--- src/rtl/pll_seq_pkg.sv ---
// Shared state codes, saturation limits and a counter-width helper for the PLL lock sequencer.
package pll_seq_pkg;

    localparam logic [1:0] ST_RESET_HOLD = 2'd0;
    localparam logic [1:0] ST_WAIT_LOCK  = 2'd1;
    localparam logic [1:0] ST_LOCKED     = 2'd2;
    localparam logic [1:0] ST_BYPASS     = 2'd3;

    typedef enum logic [1:0] {
        RESET_HOLD = ST_RESET_HOLD,
        WAIT_LOCK  = ST_WAIT_LOCK,
        LOCKED     = ST_LOCKED,
        BYPASS     = ST_BYPASS
    } pll_state_t;

    localparam logic [3:0] RETRY_SAT = 4'd15;
    localparam logic [7:0] LOSS_SAT  = 8'd255;

    // Width needed to count 0 .. n-1, never narrower than one bit.
    function automatic int cntWidth(input int n);
        return (n > 1) ? $clog2(n) : 1;
    endfunction

endpackage

--- src/rtl/sync_2ff.sv ---
// Two-flop synchronizer bringing the asynchronous PLL LOCK into the clk domain.
module sync_2ff (
    input  logic clk,
    input  logic resetn,
    input  logic i_async,
    output logic o_sync
);

    logic r_meta;
    logic r_sync;

    always_ff @(posedge clk or negedge resetn) begin
        if (!resetn) begin
            r_meta <= 1'b0;
            r_sync <= 1'b0;
        end else begin
            r_meta <= i_async;
            r_sync <= r_meta;
        end
    end

    assign o_sync = r_sync;

endmodule

--- src/rtl/pll_lock_sequencer.sv ---
// PLL reset / lock-wait / lock-monitor sequencer with retry and loss statistics.
// Optional bypass fallback after repeated timeouts: define PLL_SEQ_BYPASS_FALLBACK_EN.
module pll_lock_sequencer
    import pll_seq_pkg::*;
#(
    parameter int RESET_CYCLES   = 16,
    parameter int STABLE_CYCLES  = 64,
    parameter int TIMEOUT_CYCLES = 4096,
    parameter int MAX_RETRIES    = 3
) (
    input  logic       clk,
    input  logic       resetn,
    input  logic       pll_lock,
    input  logic       clear_counts,
    output logic       pll_resetb,
    output logic       pll_bypass,
    output logic       sys_resetn,
    output logic       locked,
    output logic [1:0] state,
    output logic [3:0] retry_count,
    output logic [7:0] loss_count
);

`ifdef PLL_SEQ_BYPASS_FALLBACK_EN
    localparam bit FALLBACK_EN = 1'b1;
`else
    localparam bit FALLBACK_EN = 1'b0;
`endif

    localparam int HW = cntWidth(RESET_CYCLES);
    localparam int SW = cntWidth(STABLE_CYCLES);
    localparam int TW = cntWidth(TIMEOUT_CYCLES);

    pll_state_t  r_state;
    pll_state_t  w_next_state;
    logic [HW-1:0] r_hold;
    logic [SW-1:0] r_stable;
    logic [TW-1:0] r_timeout;
    logic [3:0]  r_retry;
    logic [7:0]  r_loss;
    logic        r_pll_resetb;
    logic        r_pll_bypass;
    logic        r_sys_resetn;
    logic        r_locked;

    logic w_lock_s;
    logic w_hold_done;
    logic w_stable_done;
    logic w_timeout;
    logic w_fallback;
    logic w_timeout_evt;
    logic w_loss_evt;
    logic w_lock_entry;
    logic w_pll_resetb;
    logic w_pll_bypass;
    logic w_sys_resetn;
    logic w_locked;

    sync_2ff u_sync (
        .clk     (clk),
        .resetn  (resetn),
        .i_async (pll_lock),
        .o_sync  (w_lock_s)
    );

    assign w_hold_done   = (r_hold == HW'(RESET_CYCLES - 1));
    assign w_stable_done = w_lock_s && (r_stable == SW'(STABLE_CYCLES - 1));
    assign w_timeout     = (r_timeout == TW'(TIMEOUT_CYCLES - 1));
    assign w_fallback    = FALLBACK_EN && (r_retry == 4'(MAX_RETRIES));

    // Stable completion has priority over a coincident timeout.
    assign w_lock_entry  = (r_state == WAIT_LOCK) && w_stable_done;
    assign w_timeout_evt = (r_state == WAIT_LOCK) && !w_stable_done && w_timeout;
    assign w_loss_evt    = (r_state == LOCKED) && !w_lock_s;

    always_ff @(posedge clk or negedge resetn) begin
        if (!resetn) begin
            r_state <= RESET_HOLD;
        end else begin
            r_state <= w_next_state;
        end
    end

    always_comb begin
        w_next_state = r_state;
        case (r_state)
            RESET_HOLD: if (w_hold_done) w_next_state = WAIT_LOCK;
            WAIT_LOCK: begin
                if (w_stable_done) begin
                    w_next_state = LOCKED;
                end else if (w_timeout) begin
                    w_next_state = w_fallback ? BYPASS : RESET_HOLD;
                end
            end
            LOCKED:     if (!w_lock_s) w_next_state = RESET_HOLD;
            BYPASS:     w_next_state = FALLBACK_EN ? BYPASS : RESET_HOLD;
            default:    w_next_state = RESET_HOLD;
        endcase
    end

    // Outputs are decoded from the next state so the registered copies line up with r_state.
    always_comb begin
        w_pll_resetb = 1'b1;
        w_pll_bypass = 1'b0;
        w_sys_resetn = 1'b0;
        w_locked     = 1'b0;
        case (w_next_state)
            RESET_HOLD: w_pll_resetb = 1'b0;
            LOCKED: begin
                w_sys_resetn = 1'b1;
                w_locked     = 1'b1;
            end
            BYPASS: begin
                w_sys_resetn = 1'b1;
                w_pll_bypass = 1'b1;
            end
            default: ;
        endcase
    end

    always_ff @(posedge clk or negedge resetn) begin
        if (!resetn) begin
            r_pll_resetb <= 1'b0;
            r_pll_bypass <= 1'b0;
            r_sys_resetn <= 1'b0;
            r_locked     <= 1'b0;
        end else begin
            r_pll_resetb <= w_pll_resetb;
            r_pll_bypass <= w_pll_bypass;
            r_sys_resetn <= w_sys_resetn;
            r_locked     <= w_locked;
        end
    end

    // Phase counters restart on every state change.
    always_ff @(posedge clk or negedge resetn) begin
        if (!resetn) begin
            r_hold    <= '0;
            r_stable  <= '0;
            r_timeout <= '0;
        end else if (w_next_state != r_state) begin
            r_hold    <= '0;
            r_stable  <= '0;
            r_timeout <= '0;
        end else begin
            if (r_state == RESET_HOLD) begin
                r_hold <= r_hold + 1'b1;
            end
            if (r_state == WAIT_LOCK) begin
                r_stable  <= w_lock_s ? r_stable + 1'b1 : '0;
                r_timeout <= r_timeout + 1'b1;
            end
        end
    end

    always_ff @(posedge clk or negedge resetn) begin
        if (!resetn) begin
            r_retry <= 4'd0;
            r_loss  <= 8'd0;
        end else if (clear_counts) begin
            r_retry <= 4'd0;
            r_loss  <= 8'd0;
        end else begin
            if (w_lock_entry) begin
                r_retry <= 4'd0;
            end else if (w_timeout_evt && (r_retry != RETRY_SAT)) begin
                r_retry <= r_retry + 4'd1;
            end
            if (w_loss_evt && (r_loss != LOSS_SAT)) begin
                r_loss <= r_loss + 8'd1;
            end
        end
    end

    assign pll_resetb  = r_pll_resetb;
    assign pll_bypass  = FALLBACK_EN ? r_pll_bypass : 1'b0;
    assign sys_resetn  = r_sys_resetn;
    assign locked      = r_locked;
    assign state       = r_state;
    assign retry_count = r_retry;
    assign loss_count  = r_loss;

endmodule

--- config.mk ---
export PLATFORM = ihp-sg13g2
export DESIGN_NAME = pll_lock_sequencer
export DESIGN_NICKNAME = d
export VERILOG_FILES = /design/src/rtl/pll_seq_pkg.sv /design/src/rtl/sync_2ff.sv /design/src/rtl/pll_lock_sequencer.sv
export SDC_FILE = /design/constraint.sdc
export NUM_CORES = 1
export LEC_CHECK = 0
export ABC_AREA = 1
export BUFFER_PORTS_ARGS = -buffer_cell sg13g2_buf_4
export CORE_UTILIZATION = 30
export CTS_CLUSTER_SIZE = 4
export DETAILED_ROUTE_END_ITERATION = 16
export GPL_ROUTABILITY_DRIVEN = 0
export SETUP_SLACK_MARGIN = 0.3
export SYNTH_ARGS = -nofsm -noshare
export SYNTH_HDL_FRONTEND = slang
export SYNTH_SLANG_ARGS = --single-unit
--- constraint.sdc ---
create_clock -name clk -period 1.3 [get_ports clk]
set_input_delay 0.195 -clock clk [delete_from_list [all_inputs] [get_ports clk]]
set_output_delay 0.195 -clock clk [all_outputs]
set_load 0.01 [all_outputs]
--- ihp-sg13g2_excerpts/config.mk ---
# Excerpt of ihp-sg13g2/config.mk
# A value set with ?= is a default, which the design's own settings replace.
export DONT_USE_CELLS += \
sg13g2_lgcp_1 \
sg13g2_sighold \
sg13g2_slgcp_1 \
sg13g2_dfrbp_2
export IO_PLACER_V ?= Metal2
export IO_PLACER_H ?= Metal3
export MIN_ROUTING_LAYER    ?= Metal2
export MAX_ROUTING_LAYER    ?= Metal5
--- ihp-sg13g2_excerpts/tech.lef ---
# Excerpt of ihp-sg13g2/lef/sg13g2_tech.lef
LAYER Metal1
  TYPE ROUTING ;
  DIRECTION HORIZONTAL ;
  PITCH 0.42 ;
  WIDTH 0.16 ;
END Metal1
LAYER Metal2
  TYPE ROUTING ;
  DIRECTION VERTICAL ;
  PITCH 0.48 ;
  WIDTH 0.20 ;
END Metal2
LAYER Metal3
  TYPE ROUTING ;
  DIRECTION HORIZONTAL ;
  PITCH 0.42 ;
  WIDTH 0.20 ;
END Metal3
LAYER Metal4
  TYPE ROUTING ;
  DIRECTION VERTICAL ;
  PITCH 0.48 ;
  WIDTH 0.20 ;
END Metal4
LAYER Metal5
  TYPE ROUTING ;
  DIRECTION HORIZONTAL ;
  PITCH 0.42 ;
  WIDTH 0.20 ;
END Metal5
# Excerpt of ihp-sg13g2/lef/sg13g2_stdcell.lef
SITE CoreSite
  CLASS CORE ;
  SIZE 0.48 BY 3.78 ;
END CoreSite
--- ihp-sg13g2_excerpts/setRC.tcl ---
# Excerpt of ihp-sg13g2/setRC.tcl
# Resistance in kohm and capacitance in pF, per um of wire. Final timing uses extracted values instead.
set_layer_rc -layer Metal2 -resistance 2.53519E-03 -capacitance 1.69121E-04
set_layer_rc -layer Metal3 -resistance 1.54329E-03 -capacitance 1.82832E-04
set_layer_rc -layer Metal4 -resistance 6.31424E-04 -capacitance 1.66454E-04
set_layer_rc -layer Metal5 -resistance 6.84051E-04 -capacitance 8.57431E-05
set_wire_rc -signal -resistance 2.07259E-03 -capacitance 1.73072E-04
set_wire_rc -clock -resistance 2.48603E-03 -capacitance 1.44812E-04
--- ihp-sg13g2_excerpts/cells.lib ---
/* An excerpt, not the whole library; the values are those that the flow read. Cells: for some kinds
   of gate, the type with the most instances after synthesis of run 1. It also covers part of the
   worst setup path after layout of run 1. Some of that path's arcs have their delay table, with
   only the index points near the path's slews and loads. Other cells, attributes and tables are
   omitted. */
/* ihp-sg13g2/lib/sg13g2_stdcell_typ_1p20V_25C.lib */
library (sg13g2_stdcell_typ_1p20V_25C) {
  delay_model : table_lookup;
  capacitive_load_unit (1,pf);
  leakage_power_unit : "1pW";
  time_unit : "1ns";
  voltage_unit : "1V";
  nom_temperature : 25;
  nom_voltage : 1.2;
  operating_conditions (sg13g2_stdcell_typ_1p20V_25C) {
    process : 1;
    temperature : 25;
    voltage : 1.2;
  }
  lu_table_template (TIMING_DELAY_7x7ds1) {
    variable_1 : input_net_transition;
    variable_2 : total_output_net_capacitance;
  }
  cell (sg13g2_buf_1) {
    area : 7.2576;
    pin (X) {
      direction : "output";
      function : "A";
      timing () {
        related_pin : "A";
        timing_sense : positive_unate;
        timing_type : combinational;
        cell_rise (TIMING_DELAY_7x7ds1) {
          index_1 ("0.0186, 0.0966, 0.174");
          index_2 ("0.001, 0.0234, 0.039");
          values ( \
            "0.0497009, 0.115315, 0.158891", \
            "0.0829743, 0.149228, 0.192875", \
            "0.103788, 0.170779, 0.214343" \
          );
        }
      }
    }
    pin (A) {
      direction : "input";
      capacitance : 0.00226339;
      rise_capacitance : 0.00229273;
      fall_capacitance : 0.00223405;
    }
  }
  cell (sg13g2_dfrbpq_1) {
    area : 48.9888;
    cell_leakage_power : 510.516;
    pin (Q) {
      direction : "output";
      function : "IQ";
    }
    pin (CLK) {
      direction : "input";
      capacitance : 0.00276968;
      rise_capacitance : 0.00296935;
      fall_capacitance : 0.00253673;
    }
    pin (D) {
      direction : "input";
      capacitance : 0.00141962;
      rise_capacitance : 0.00140953;
      fall_capacitance : 0.00142972;
    }
    pin (RESET_B) {
      direction : "input";
      capacitance : 0.00508666;
      rise_capacitance : 0.00509659;
      fall_capacitance : 0.00507838;
    }
    ff (IQ,IQN) {
      clear : "RESET_B'";
      clocked_on : "CLK";
      next_state : "D";
    }
  }
  cell (sg13g2_dfrbpq_2) {
    area : 50.8032;
    pin (Q) {
      direction : "output";
      function : "IQ";
      timing () {
        related_pin : "CLK";
        timing_sense : non_unate;
        timing_type : rising_edge;
        cell_rise (TIMING_DELAY_7x7ds1) {
          index_1 ("0.0186, 0.0966");
          index_2 ("0.001, 0.0468");
          values ( \
            "0.167479, 0.239245", \
            "0.205028, 0.276785" \
          );
        }
      }
    }
    pin (CLK) {
      direction : "input";
      capacitance : 0.00277906;
      rise_capacitance : 0.00297907;
      fall_capacitance : 0.00254571;
    }
    pin (D) {
      direction : "input";
      capacitance : 0.00142328;
      rise_capacitance : 0.00141333;
      fall_capacitance : 0.00143324;
    }
    pin (RESET_B) {
      direction : "input";
      capacitance : 0.00513072;
      rise_capacitance : 0.00514108;
      fall_capacitance : 0.00512209;
    }
    ff (IQ,IQN) {
      clear : "RESET_B'";
      clocked_on : "CLK";
      next_state : "D";
    }
  }
  cell (sg13g2_inv_1) {
    area : 5.4432;
    cell_leakage_power : 63.0032;
    pin (Y) {
      direction : "output";
      function : "!(A)";
    }
    pin (A) {
      direction : "input";
      capacitance : 0.00286745;
      rise_capacitance : 0.0029192;
      fall_capacitance : 0.00281571;
    }
  }
  cell (sg13g2_inv_4) {
    area : 10.8864;
    pin (Y) {
      direction : "output";
      function : "!(A)";
      timing () {
        related_pin : "A";
        timing_sense : negative_unate;
        timing_type : combinational;
        cell_fall (TIMING_DELAY_7x7ds1) {
          index_1 ("0.0186, 0.0966, 0.174");
          index_2 ("0.001, 0.0936");
          values ( \
            "0.0162646, 0.0721143", \
            "0.0319803, 0.117677", \
            "0.0399339, 0.151627" \
          );
        }
      }
    }
    pin (A) {
      direction : "input";
      capacitance : 0.0112211;
      rise_capacitance : 0.0114223;
      fall_capacitance : 0.0110198;
    }
  }
  cell (sg13g2_nand2_1) {
    area : 7.2576;
    cell_leakage_power : 81.2456;
    pin (Y) {
      direction : "output";
      function : "!(A*B)";
    }
    pin (A) {
      direction : "input";
      capacitance : 0.00288593;
      rise_capacitance : 0.00292764;
      fall_capacitance : 0.00284422;
    }
    pin (B) {
      direction : "input";
      capacitance : 0.00297812;
      rise_capacitance : 0.00309603;
      fall_capacitance : 0.0028602;
    }
  }
  cell (sg13g2_nand3_1) {
    area : 9.072;
    pin (Y) {
      direction : "output";
      function : "!(A*B*C)";
      timing () {
        related_pin : "A";
        timing_sense : negative_unate;
        timing_type : combinational;
        cell_rise (TIMING_DELAY_7x7ds1) {
          index_1 ("0.0186, 0.0966");
          index_2 ("0.001, 0.0234, 0.039");
          values ( \
            "0.0256186, 0.0893872, 0.132626", \
            "0.0492942, 0.132368, 0.176997" \
          );
        }
      }
    }
    pin (A) {
      direction : "input";
      capacitance : 0.00287977;
      rise_capacitance : 0.00291574;
      fall_capacitance : 0.0028438;
    }
    pin (B) {
      direction : "input";
      capacitance : 0.00300949;
      rise_capacitance : 0.00311491;
      fall_capacitance : 0.00290407;
    }
    pin (C) {
      direction : "input";
      capacitance : 0.00297917;
      rise_capacitance : 0.00310025;
      fall_capacitance : 0.00285809;
    }
  }
  cell (sg13g2_nor2_1) {
    area : 7.2576;
    cell_leakage_power : 82.9235;
    pin (Y) {
      direction : "output";
      function : "!(A+B)";
    }
    pin (A) {
      direction : "input";
      capacitance : 0.00304068;
      rise_capacitance : 0.00301218;
      fall_capacitance : 0.00306918;
    }
    pin (B) {
      direction : "input";
      capacitance : 0.00291906;
      rise_capacitance : 0.00299277;
      fall_capacitance : 0.00284534;
    }
  }
}
Yosys cells after proc, flatten, opt, wreduce, memory -nomap -nowiden. Cells that the tools add are included. Widths: inputs -> output; s select.

Memories kept: 0. Memory bits (writable): 0. ROM bits: 0. Output and inout port bits: 18. Register bits: 41. Word-level logic and storage cells: 63. Latch bits: 0.

Bitwise logic cells: 0. Add/subtract/negate cells: 5. Divide/modulo/power cells: 0. Multiply operators: 0. Equal/unequal tests: 11. Reductions and logical operators: 16. Shifts and indexed selects: 0. Mux-type cells: 20. $lt $le $gt $ge: 0.

Operators with widths (count): $mux 12 (2); $mux 4 (5); $mux 6 (3); $mux 8 (2); $add 12x1->12 const B (1); $eq 12x12->1 const B (1); $add 4x1->4 const B (2); $add 8x1->8 const B (1); $eq 2x2->1 const B (4); $mux 2 (4); $ne 8x8->1 const B (1); $pmux 2 s4 (1); $logic_and 1x1->1 (7); $add 6x1->6 const B (1); $eq 6x6->1 const B (1); $reduce_bool 2->1 (3); $eq 4x4->1 const B (1); $logic_not 2->1 (2); $ne 4x4->1 const B (1); $mux 1 (3); $reduce_bool 3->1 (1); $eq 2x1->1 const B (1); $logic_not 1->1 (2); $ne 2x2->1 (1); $reduce_or 2->1 (1).

Longest topological paths before layout. Gate-level depths: netlist of run 1.

Word-level depth: 9. Mapped depth: 9.

Cells and area by module. From an unflattened synthesis of run 1, not the netlist that was laid out.

Cells, all modules: 233. Area total of the unflattened synthesis: 3543.5 um^2.

By module, submodules not included: pll_lock_sequencer (cells an instance 231, area each 3445.5 um^2, seq. area each 1812.6 um^2, instances 1); sync_2ff (cells an instance 2, area each 98.0 um^2, seq. area each 98.0 um^2, instances 1).

Least setup slack after synthesis of run 1. Ideal clock, no wire load.

Path type: reg-to-reg. Start: register, netlist name locked. End: register r_stable[0]. Required time: 1.172 ns. Path buffers: 1. Cell stages (with the launch flop): 8. Data arrival time: 0.901 ns. Path slack: 0.271 ns. Cell sequence: dfrbpq_1 > nand3_1 > nand2_1 > nand3_1 > buf_4 > nand2b_2 > nand3_1 > nor2_1.

RTL lines: end signal, assigned (line pll_lock_sequencer.sv:150) `r_stable <= w_lock_s ? r_stable + 1'b1 : '0;`; end, declared (line pll_lock_sequencer.sv:37) `logic [SW-1:0] r_stable;`.

Worst setup path in the final report of run 1.
Start: register r_state[0], in the netlist state[0]. End: register r_pll_resetb, in the netlist pll_resetb.

Longest elaborated chain between the ends: 5. Elaborated cells between the ends (all ways): 11. Those cells by class: eq/ne (3); mux (6); reduce/logical (2).

RTL lines: start, declared (line pll_lock_sequencer.sv:34) `pll_state_t r_state;`; start signal, assigned (line pll_lock_sequencer.sv:80) `r_state <= w_next_state;`; $mux 2 (line pll_lock_sequencer.sv:91) `end else if (w_timeout) begin`; $mux 2 (line pll_lock_sequencer.sv:89) `if (w_stable_done) begin`; $pmux 2 s4 * (line pll_lock_sequencer.sv:86) `case (r_state)`; $logic_not 2->1 * (line pll_lock_sequencer.sv:107) `case (w_next_state)`; $mux 1 * (line pll_lock_sequencer.sv:107); via w_pll_resetb (line pll_lock_sequencer.sv:54) `logic w_pll_resetb;`; end signal, assigned (line pll_lock_sequencer.sv:128) `r_pll_resetb <= w_pll_resetb;`; end, declared (line pll_lock_sequencer.sv:41) `logic r_pll_resetb;`.

The timed path passes the listed nets; every way through them passes the cells marked *. A chain may end at the register's enable or synchronous reset.

The excerpt's cells in the synthesized netlist of run 1.
Cells by type: nand2_1 (count 57, total area 413.7 um^2); nor2_1 (count 40, total area 290.3 um^2); dfrbpq_1 (count 39, total area 1910.6 um^2); inv_1 (count 30, total area 163.3 um^2); nand3_1 (count 22, total area 199.6 um^2); buf_1 (count 4, total area 29.0 um^2); other types (17) (count 56, total area 551.6 um^2); total (count 248, total area 3558.0 um^2).

Slew, load and delay along the final worst setup path of run 1. Extracted parasitics: loads include the wires, and delays are computed at the effective capacitance, not at the whole load.

Path type: reg-to-reg. Clock arrival at the launching flip-flop: 0.2179 ns.

Arcs: dfrbpq_2 (pins CLK -> Q, edges rise -> rise, input wire delay 0.0000 ns, input transition 0.0385 ns, load 0.0231 pF, arc delay 0.2115 ns, arrival at the output 0.4294 ns); inv_4 (pins A -> Y, edges rise -> fall, input wire delay 0.0002 ns, input transition 0.0586 ns, load 0.0115 pF, arc delay 0.0324 ns, arrival at the output 0.4620 ns); nand3_1 (pins A -> Y, edges fall -> rise, input wire delay 0.0002 ns, input transition 0.0212 ns, load 0.0125 pF, arc delay 0.0594 ns, arrival at the output 0.5216 ns); buf_2 (pins A -> X, edges rise -> rise, input wire delay 0.0001 ns, input transition 0.0710 ns, load 0.0078 pF, arc delay 0.0917 ns, arrival at the output 0.6134 ns); buf_2 (pins A -> X, edges rise -> rise, input wire delay 0.0002 ns, input transition 0.0295 ns, load 0.0076 pF, arc delay 0.0713 ns, arrival at the output 0.6848 ns); buf_1 (pins A -> X, edges rise -> rise, input wire delay 0.0001 ns, input transition 0.0273 ns, load 0.0030 pF, arc delay 0.0593 ns, arrival at the output 0.7442 ns); buf_1 (pins A -> X, edges rise -> rise, input wire delay 0.0000 ns, input transition 0.0225 ns, load 0.0090 pF, arc delay 0.0747 ns, arrival at the output 0.8189 ns); buf_1 (pins A -> X, edges rise -> rise, input wire delay 0.0002 ns, input transition 0.0451 ns, load 0.0064 pF, arc delay 0.0768 ns, arrival at the output 0.8959 ns); buf_1 (pins A -> X, edges rise -> rise, input wire delay 0.0001 ns, input transition 0.0358 ns, load 0.0040 pF, arc delay 0.0657 ns, arrival at the output 0.9617 ns); buf_1 (pins A -> X, edges rise -> rise, input wire delay 0.0000 ns, input transition 0.0264 ns, load 0.0045 pF, arc delay 0.0631 ns, arrival at the output 1.0248 ns); buf_1 (pins A -> X, edges rise -> rise, input wire delay 0.0000 ns, input transition 0.0279 ns, load 0.0054 pF, arc delay 0.0666 ns, arrival at the output 1.0915 ns); buf_2 (pins A -> X, edges rise -> rise, input wire delay 0.0000 ns, input transition 0.0316 ns, load 0.0101 pF, arc delay 0.0763 ns, arrival at the output 1.1678 ns); nand4_1 (pins B -> Y, edges rise -> fall, input wire delay 0.0001 ns, input transition 0.0320 ns, load 0.0057 pF, arc delay 0.1131 ns, arrival at the output 1.2810 ns).

Data arrival time: 1.2811 ns. Required time: 1.3845 ns. Path slack: 0.1035 ns.

==> flow_summary.ini, run 1 <==
[timing]
layout_setup_ws_ps = 103
tightest_slew_ps = 247
final.min_clock_period_ps = 1200
fin_worst_skew_ps = 5.72
maxSlewHeadroom_pct = 90.1
drv_slew = 0
whs_ps = 56.0
finalSetupTns_ps = 0
setup-violations-final = 0
min_period_over_period_pct = 92.0
rsz0062_at_grt = yes
max_freq_mhz = 836
drv_fanout = 0
finalHoldViolations = 0

[detailed_routing]
ant_nets = 0
vias = 1788
drc_errors = 0
routedWlPerCell_um = 18.6
vias_per_cell = 5.15
wl_um = 6460
drt-initial-drc-count = 91
first_pass_iters = 4

[setup_path]
worstPathMaxFanout = 2
r2r_cells = 12
critPathLaunchType = flop
cp_data_required_time_ps = 1380
r2r-start = state[0]$_DFF_PN0_
path_buf_inv = 10
crit_family = buffers and inverters
crit_chain = inv_4, nand3_1, buf_2, buf_2, buf_1, buf_1, buf_1, buf_1, buf_1, buf_1, buf_2, nand4_1
cpMostUsedCell = buf_1
worstSetupEndpoint = pll_resetb$_DFF_PN0_
endpoint_kind = flop
worstSetupStartpoint = state[0]$_DFF_PN0_
crit_path_top_delay_cell = dfrbpq_2
r2r_setup_slack_ps = 100
timing.rr.end = pll_resetb$_DFF_PN0_
crit_cells = 12
critPathArrivalTime_ps = 1280
path_class = flop to flop
cpPeakStageDelay_ps = 210

[power]
p_leak_nw = 441
ir_drop_uv = 5610
p_sw_uw = 307
pwr-share-seq_pct = 72.3
p_clk_share_pct = 25.5
power.internal_mw = 1.93
switching_share_pct = 13.7
power_frac_comb_pct = 2.2
p_per_area_mw_per_mm2 = 464

[synthesis]
synth_flop_cell = dfrbpq_1
ys_seq_area_share_pct = 53.7
synth.avg_cell_area_um2 = 14.3
synth-warning-count = 1
synth_simple_gate_area_share_pct = 35.7
ys_ff_latch = 39
synthCells = 248
synthMuxAreaShare_pct = 0
yosys.cell_types.count = 23
synth_compound_area_share_pct = 2.04
yosys.area.top_type_share_pct = 53.7
synth_comb_area_leader = simple AND/OR/NAND/NOR gates
yosysTopAreaCell = dfrbpq_1
synth_common_cells = nand2_1 (57), nor2_1 (40), dfrbpq_1 (39)
synth_xor_area_share_pct = 1.63
synth_nets = 252
synth_area_mm2 = 0.00356
yosys.cell_count.top_type = nand2_1
yosys-top-cells-area = dfrbpq_1 (54%), nand2_1 (12%), nor2_1 (8.2%)

[cells_and_area]
final_cells = 347
nets = 347
drive_gt1_share_pct = 30.5
syn2layout_area_growth_pct = 35.5
n_antenna_cell = 0
fin_util_pct = 42.0

[floorplanning]
core_area_mm2 = 0.0115
die_w_um = 144
die_area_mm2 = 0.0207
io_pins = 22
dieHeight_um = 144
initial_core_util_pct = 31.0
taps = 0
rows = 28

[global_routing]
grtUsageTotal_pct = 4.34
grt_pass1_wl_um = 10100
grt-ovfl-total = 0
grt_max_degree = 9
grt_pass1_vias = 1826
antenna_found_initial = 0

[cts]
cts.sinks = 39
cts_tree = built
clock_latency_ps = 220
cts_buffers = 9
clock_path_buffers = 2
clkSlewWorstSetupHoldPaths_ps = 40
cts-root-buf = buf_4
htree_levels = 3

[status]
status = complete, no violations

[place]
dp_cells = 278
dp_hpwl_um = 4160
dp_slack_ps = 10.8
io_buffers = 20

[flow_run]
max-cap-violations = 0

[hold_path]
hp-class = primary input to flop
==> placed cells by master, fill, tap and decap left out, types with 2 or more instances in the layout <==
cell type,count
nand2_1,37
nor2_2,16
inv_1,28
inv_4,2
nor2b_1,7
buf_8,6
nor3_1,9
buf_4,32
a21oi_1,6
and2_1,2
nand2_2,21
inv_2,2
nand2b_2,2
dfrbpq_2,8
nor2_1,26
nand3_1,22
nand2b_1,7
xnor2_1,3
buf_1,59
nor3_2,6
buf_2,8
dfrbpq_1,31
==> state kept, by name, summed over array words and instances (netlist names) <==
name,flops
r_hold,4
state,1
loss_count,8
u_sync.o_sync,1
r_stable,6
u_sync.r_meta,1
r_timeout,12
pll_resetb,1
retry_count,4
locked,1
==> stage by stage <==
| stage | area [um^2] | total power [mW] |
|---|---|---|
| floorplan | 3560 | 1.65 |
| detailed placement | 3930 | 1.68 |
| finish | 4820 | 2.24 |
| global route | 4820 | 2.30 |
| CTS | 4570 | 2.25 |
| global placement | 3930 | 1.68 |
==> logic make-up after synthesis <==
kind of cell / after synthesis
DFF: 39
other: 1
and+or+nand+nor: 158
AOI/OAI and AO/OA: 8
xor gates and xnor gates: 4
buffers and inverters: 38
==> how the worst min path moves through the flow <==
| stage | from | to | cells after the start |
|---|---|---|---|
| floorplan | u_sync.r_meta$_DFF_PN0_ | u_sync.o_sync$_DFF_PN0_ | 0 |
| global placement | u_sync.r_meta$_DFF_PN0_ | u_sync.o_sync$_DFF_PN0_ | 0 |
| detailed placement | u_sync.r_meta$_DFF_PN0_ | u_sync.o_sync$_DFF_PN0_ | 0 |
| CTS | pll_lock | u_sync.r_meta$_DFF_PN0_ | 1 |
| global route | pll_lock | u_sync.r_meta$_DFF_PN0_ | 1 |
| finish | pll_lock | u_sync.r_meta$_DFF_PN0_ | 1 |
==> layout make-up <==
class	count	area [um^2]
clock buffers	14	167
tie cells	1	7.26
clock inverters	1	5.44
multi-input cells	170	1590
inverters	31	183
repair buffers	91	940
flip-flops and latches	39	1930
fillers	712	6660
==> timing repair <==
item / 4_1_cts / 5_1_grt
setup buffers: 43 / 11
gates resized for setup: 39 / 35
hold buffers: 0 / 0
setup endpoints to repair: 32 / 36
pin swaps: 11 / 13
==> per-layer routing <==
metal   vias up  wire length (um)  track usage, %
Metal1      995                 -               -
Metal3       26              2500            6.62
Metal4        0               219               0
Metal5        -                 0               0
Metal2      767              3740            11.3
==> power groups by stage <==
| stage | clock network [mW] | logic (mW) | registers (mW) |
|---|---|---|---|
| after detailed placement | 0 | 0.0435 | 1.63 |
| after CTS | 0.585 | 0.0474 | 1.62 |
| after global placement | 0 | 0.0428 | 1.63 |
| final | 0.570 | 0.0485 | 1.62 |
| after floorplan | 0 | 0.0158 | 1.63 |
| after global routing | 0.634 | 0.0543 | 1.62 |
(Power assumes the default switching activity.)
==> inputs of run 2 (changes only) <==
--- a/config.mk
+++ b/config.mk
@@ -7,6 +7,7 @@
 export LEC_CHECK = 0
 export ABC_AREA = 1
 export BUFFER_PORTS_ARGS = -buffer_cell sg13g2_buf_4
+export CORE_MARGIN = 20
 export CORE_UTILIZATION = 30
 export CTS_CLUSTER_SIZE = 4
 export DETAILED_ROUTE_END_ITERATION = 16
==> run 2 against run 1 <==
  * Sequential power hardly changed
  * Combinational power is 4.9% higher
  * Non-clock buffer count is 22 lower
  * Clock power is 1% higher
  * Largest power group unchanged
  * Cell count is 6.1% lower
  * Clock-buffer cell count is 1 higher
  * Setup slack better by 150 ps
  * Global-route usage is 0.45 points lower
  * Fmax is 14% higher
  * Clock skew is 1.5 ps lower
  * Die area is 7.1% higher
  * Sequential cell count stayed put
==> flow_summary.ini, run 2 (synthesis results as in run 1) <==
[status]
status = complete, no violations

[cells_and_area]
syn2layout_area_growth_pct = 31.9
fillers = 720
drive_gt1_share_pct = 36.8
final_common_cell = nand2_1
n_antenna_cell = 0
final_cells = 326
nets = 325
top_register = r_timeout
layout_common_cells = nand2_1 (43), buf_1 (41), buf_4 (30)
largest_register_ffs = 12
fin_area_mm2 = 0.00469

[detailed_routing]
drt-initial-drc-count = 55
vias = 1716
drc_errors = 0
vias_per_cell = 5.26
wl_um = 6080
route.metal4.wl_um = 112
metal2_length_um = 3560
routedWlPerCell_um = 18.7
ant_nets = 0
first_pass_iters = 4
dr_wl_metal3_um = 2410

[timing]
max_freq_mhz = 957
tightest_slew_ps = 219
fin_worst_skew_ps = 4.19
finalSetupTns_ps = 0
drv_fanout = 0
setup-violations-final = 0
finalHoldViolations = 0
final.min_clock_period_ps = 1050
min_period_over_period_pct = 80.4
maxSlewHeadroom_pct = 91.3
drv_slew = 0
rsz0062_at_grt = yes
whs_ps = 56.1
layout_setup_ws_ps = 255

[place]
dp_hpwl_um = 4260
io_buffers = 20
placed_cell_area_mm2 = 0.00394
dp_cells = 281
dp_slack_ps = 39.9

[setup_path]
cp_data_required_time_ps = 1390
crit_path_top_delay_cell = dfrbpq_2
crit_family = buffers and inverters
path_buf_inv = 9
crit_chain = inv_2, nand3_1, buf_1, buf_1, buf_1, buf_1, buf_1, buf_1, buf_1, buf_2, nand4_1
cpMostUsedCell = buf_1
critPathArrivalTime_ps = 1140
endpoint_kind = flop
critPathLaunchType = flop
worstPathMaxFanout = 3
path_class = flop to flop
cpPeakStageDelay_ps = 200

[cts]
cts_buffers = 9
clock_path_buffers = 2
clkSlewWorstSetupHoldPaths_ps = 40
clock_latency_ps = 220
cts-root-buf = buf_4
cts.sinks = 39
cts_tree = built
htree_levels = 3

[power]
ir_drop_uv = 6780
p_per_area_mw_per_mm2 = 478
p_leak_nw = 449

[global_routing]
grtUsageTotal_pct = 3.88
grt-ovfl-total = 0
grt_pass1_wl_um = 9700
grt_pass1_vias = 1758
grt_max_degree = 9
antenna_found_initial = 0

[floorplanning]
rows = 28
initial_core_util_pct = 31.0
core_area_mm2 = 0.0115
die_w_um = 149
io_pins = 22
die_area_mm2 = 0.0222
taps = 0
dieHeight_um = 149

[hold_path]
hp-class = primary input to flop

[flow_run]
max-cap-violations = 0
run 2: cell types whose count changed in the layout (fill, tap and decap cells not counted), sizes merged:
cell	before	now
buf	105	84
run 2: per-stage QoR:
step                util [%]  power [mW]
floorplan                  -        1.65
global placement        34.3        1.68
detailed placement      34.3        1.68
CTS                     38.7        2.26
global route            40.9        2.32
finish                  40.9        2.24
run 2: per-layer routing:
layer	share of wire, %	GRT usage, %
Metal5	0	0
Metal3	40	5.66
Metal2	58	10.5
Metal4	1.8	0
run 2: power by group:
group	switching, mW	total (mW)	internal [mW]
clock network	0.268	0.576	0.307
registers	0.00394	1.62	1.61
logic	0.0334	0.0509	0.0175
run 2: worst register-to-register path, delay by kind of cell, from the launching register on:
kind          cells  stage delay (ps)
simple gates      2              130
flops             1              200
buf+inv           9              600
run 2: final timing paths:
kind                                               from                        to  slack, ps  depth (start not counted)
worst max register to register       state[0]$_DFF_PN0_      pll_resetb$_DFF_PN0_        250                         11
worst min register to register  u_sync.r_meta$_DFF_PN0_   u_sync.o_sync$_DFF_PN0_        200                          0
worst max-delay path                 state[0]$_DFF_PN0_      pll_resetb$_DFF_PN0_        250                         11
worst min-delay path                           pll_lock   u_sync.r_meta$_DFF_PN0_         60                          1
min in group asynchronous                        resetn     r_hold[0]$_DFFE_PN0P_        190                          1
max in group asynchronous                        resetn  r_timeout[5]$_DFFE_PN0P_        730                          3
run 2: cell type report:
class | count | area [um^2] | area share [%]
tie | 1 | 7.26 | 0.155
sequential | 39 | 1930 | 41.2
timing repair buffer | 69 | 720 | 15.4
inverter | 31 | 174 | 3.71
multi-input combinational | 170 | 1680 | 35.8
clock inverter | 1 | 5.44 | 0.116
clock buffer | 15 | 174 | 3.71
run 2: repair_timing:
item	CTS	global route
setup buffers	23	6
gates resized for setup	38	45
endpoints found under the setup margin	32	36
hold buffers	0	0
pin swaps	12	22
endpoints found under the hold margin	0	0
==> inputs of run 3 (changes only) <==
==> constraint.sdc (replaced) <==
create_clock -name clk -period 0.9 [get_ports clk]
set_input_delay 0.135 -clock clk [delete_from_list [all_inputs] [get_ports clk]]
set_output_delay 0.135 -clock clk [all_outputs]
set_load 0.01 [all_outputs]
==> run 3 against run 2 <==
  * The flow now finishes with violations (negative setup slack)
  * Hold slack better by 56 ps
  * Clock skew hardly changed
  * Critical path depth shrank 1
  * Cell count grew 17%
  * Fmax increased by 1.2%
  * Largest power group unchanged
==> flow_summary.ini, run 3 (synthesis results as in run 1) <==
[cts]
cts_tree = built
clock_path_buffers = 2
clkSlewWorstSetupHoldPaths_ps = 50
htree_levels = 3
cts_buffers = 9
clock_latency_ps = 230
cts.sinks = 39
cts-root-buf = buf_4

[cells_and_area]
syn2layout_area_growth_pct = 49.6
nets = 380
fin_util_pct = 46.3
final_cells = 380
n_antenna_cell = 0
largest_register_ffs = 12
top_register = r_timeout
fillers = 701
layout_common_cells = buf_1 (81), nand2_1 (39), inv_1 (28)
final_common_cell = buf_1
drive_gt1_share_pct = 33.2

[global_routing]
grt_pass1_vias = 1949
globalRoutemetal2Util_pct = 11.1
grt_pass1_wl_um = 11000
grt_util_metal4_pct = 0
metal3_usage_pct = 6.89
antenna_found_initial = 0
grt-ovfl-total = 0
grtUsageTotal_pct = 4.37
grt_max_degree = 9
grt_most_used_layer = Metal2

[timing]
finalSetupTns_ps = -3910
final.min_clock_period_ps = 1030
maxSlewHeadroom_pct = 89.5
drv_fanout = 0
layout_setup_ws_ps = -132
drv_slew = 0
setup-violations-final = 36
finalHoldViolations = 0
min_period_over_period_pct = 115
fin_worst_skew_ps = 4.57
rsz0062_at_grt = yes
max_freq_mhz = 969
tightest_slew_ps = 263

[floorplanning]
die_area_mm2 = 0.0222
initial_core_util_pct = 31.0
taps = 0
die_w_um = 149
dieHeight_um = 149
rows = 28
io_pins = 22
core_area_mm2 = 0.0115

[power]
ir_drop_uv = 7000
p_per_area_mw_per_mm2 = 613
p_leak_nw = 420

[place]
io_buffers = 20
dp_cells = 336
dp_hpwl_um = 4780

[setup_path]
cp_data_required_time_ps = 1010
crit_path_top_delay_cell = dfrbpq_2
r2r-start = state[0]$_DFF_PN0_
cpPeakStageDelay_ps = 220
endpoint_kind = flop
crit_chain = inv_2, buf_2, nor2_2, nand2_2, buf_2, nor2_2, nand2b_1, buf_2, nand3_1, nand2_1
timing.rr.end = retry_count[1]$_DFFE_PN0P_
worstPathMaxFanout = 4
critPathArrivalTime_ps = 1140
r2r_cells = 10
path_class = flop to flop
cpMostUsedCell = buf_2
critPathLaunchType = flop
r2r_setup_slack_ps = -130

[detailed_routing]
drt-initial-drc-count = 73
drc_errors = 0
routedWlPerCell_um = 17.9
ant_nets = 0
vias_per_cell = 5.04
first_pass_iters = 4
vias = 1917
wl_um = 6810

[status]
violations = negative setup slack
status = finished, violations left

[flow_run]
max-cap-violations = 0

[hold_path]
hp-class = primary input to asynchronous set/reset pin
[run 3: cell types whose count changed in the layout (fill, tap and decap cells not counted), moves of 2 or more]
cell / before / now
buf_1: 41 / 81
buf_2: 10 / 13
buf_4: 30 / 16
buf_8: 3 / 27
dfrbpq_1: 27 / 25
dfrbpq_2: 12 / 14
nand2_1: 43 / 39
nand2_2: 15 / 19
nor2_1: 20 / 24
nor2_2: 22 / 18
nor3_1: 1 / 10
nor3_2: 14 / 5
[run 3: repair_timing]
action	CTS	global route
resized for setup	58	21
hold buffers	1	0
pin swaps	9	9
endpoints found under the setup margin	54	54
setup buffers	21	7
endpoints found under the hold margin	1	0
[run 3: final cells by class]
cell class	count	area [um^2]	area share, %
Clock buffer	14	167	3.14
Clock inverter	1	5.44	0.102
Inverter	31	176	3.31
Multi-Input combinational cell	170	1610	30.2
Sequential cell	39	1940	36.4
Tie cell	1	7.26	0.136
Timing Repair Buffer	124	1420	26.8
[run 3: worst max-delay path: cells and delay by family (launching register included)]
kind	cells	cell delay, ps
buf+inv	4	300
flops	1	220
simple gates	6	390
[run 3: per-layer routing]
metal	up-vias	wire length, um
Metal2	827	3910
Metal1	1062	-
Metal4	0	135
Metal3	28	2770
Metal5	-	0
[run 3: power breakdown]
part | internal, mW | switching (mW) | total [mW]
logic | 0.0311 | 0.0482 | 0.0794
clock network | 0.432 | 0.416 | 0.849
registers | 2.33 | 0.00487 | 2.34
total | 2.79 | 0.469 | 3.26
[run 3: stage by stage]
step / power [mW] / instance area (um^2) / hold WS, ps / worst slack (ps)
after detailed placement: 2.43 / 4530 / 192 / -142
after CTS: 3.29 / 5190 / 101 / -112
final: 3.26 / 5320 / 112 / -132
after global routing: 3.37 / 5320 / 84.4 / -223
after global placement: 2.43 / 4530 / 192 / -128
after floorplan: 2.38 / 3670 / 167 / -94.1
[run 3: worst max-delay path by stage]
stage,from,endpoint,slack [ps],cells after the start
2_1_floorplan,state[0]$_DFF_PN0_,r_stable[1]$_DFFE_PN0P_,-90,8
3_3_place_gp,state[0]$_DFF_PN0_,retry_count[3]$_DFFE_PN0P_,-130,10
3_5_place_dp,u_sync.o_sync$_DFF_PN0_,retry_count[2]$_DFFE_PN0P_,-140,11
4_1_cts,r_hold[0]$_DFFE_PN0P_,r_timeout[6]$_DFFE_PN0P_,-110,10
5_1_grt,state[0]$_DFF_PN0_,r_stable[2]$_DFFE_PN0P_,-220,9
6_report,state[0]$_DFF_PN0_,retry_count[1]$_DFFE_PN0P_,-130,10
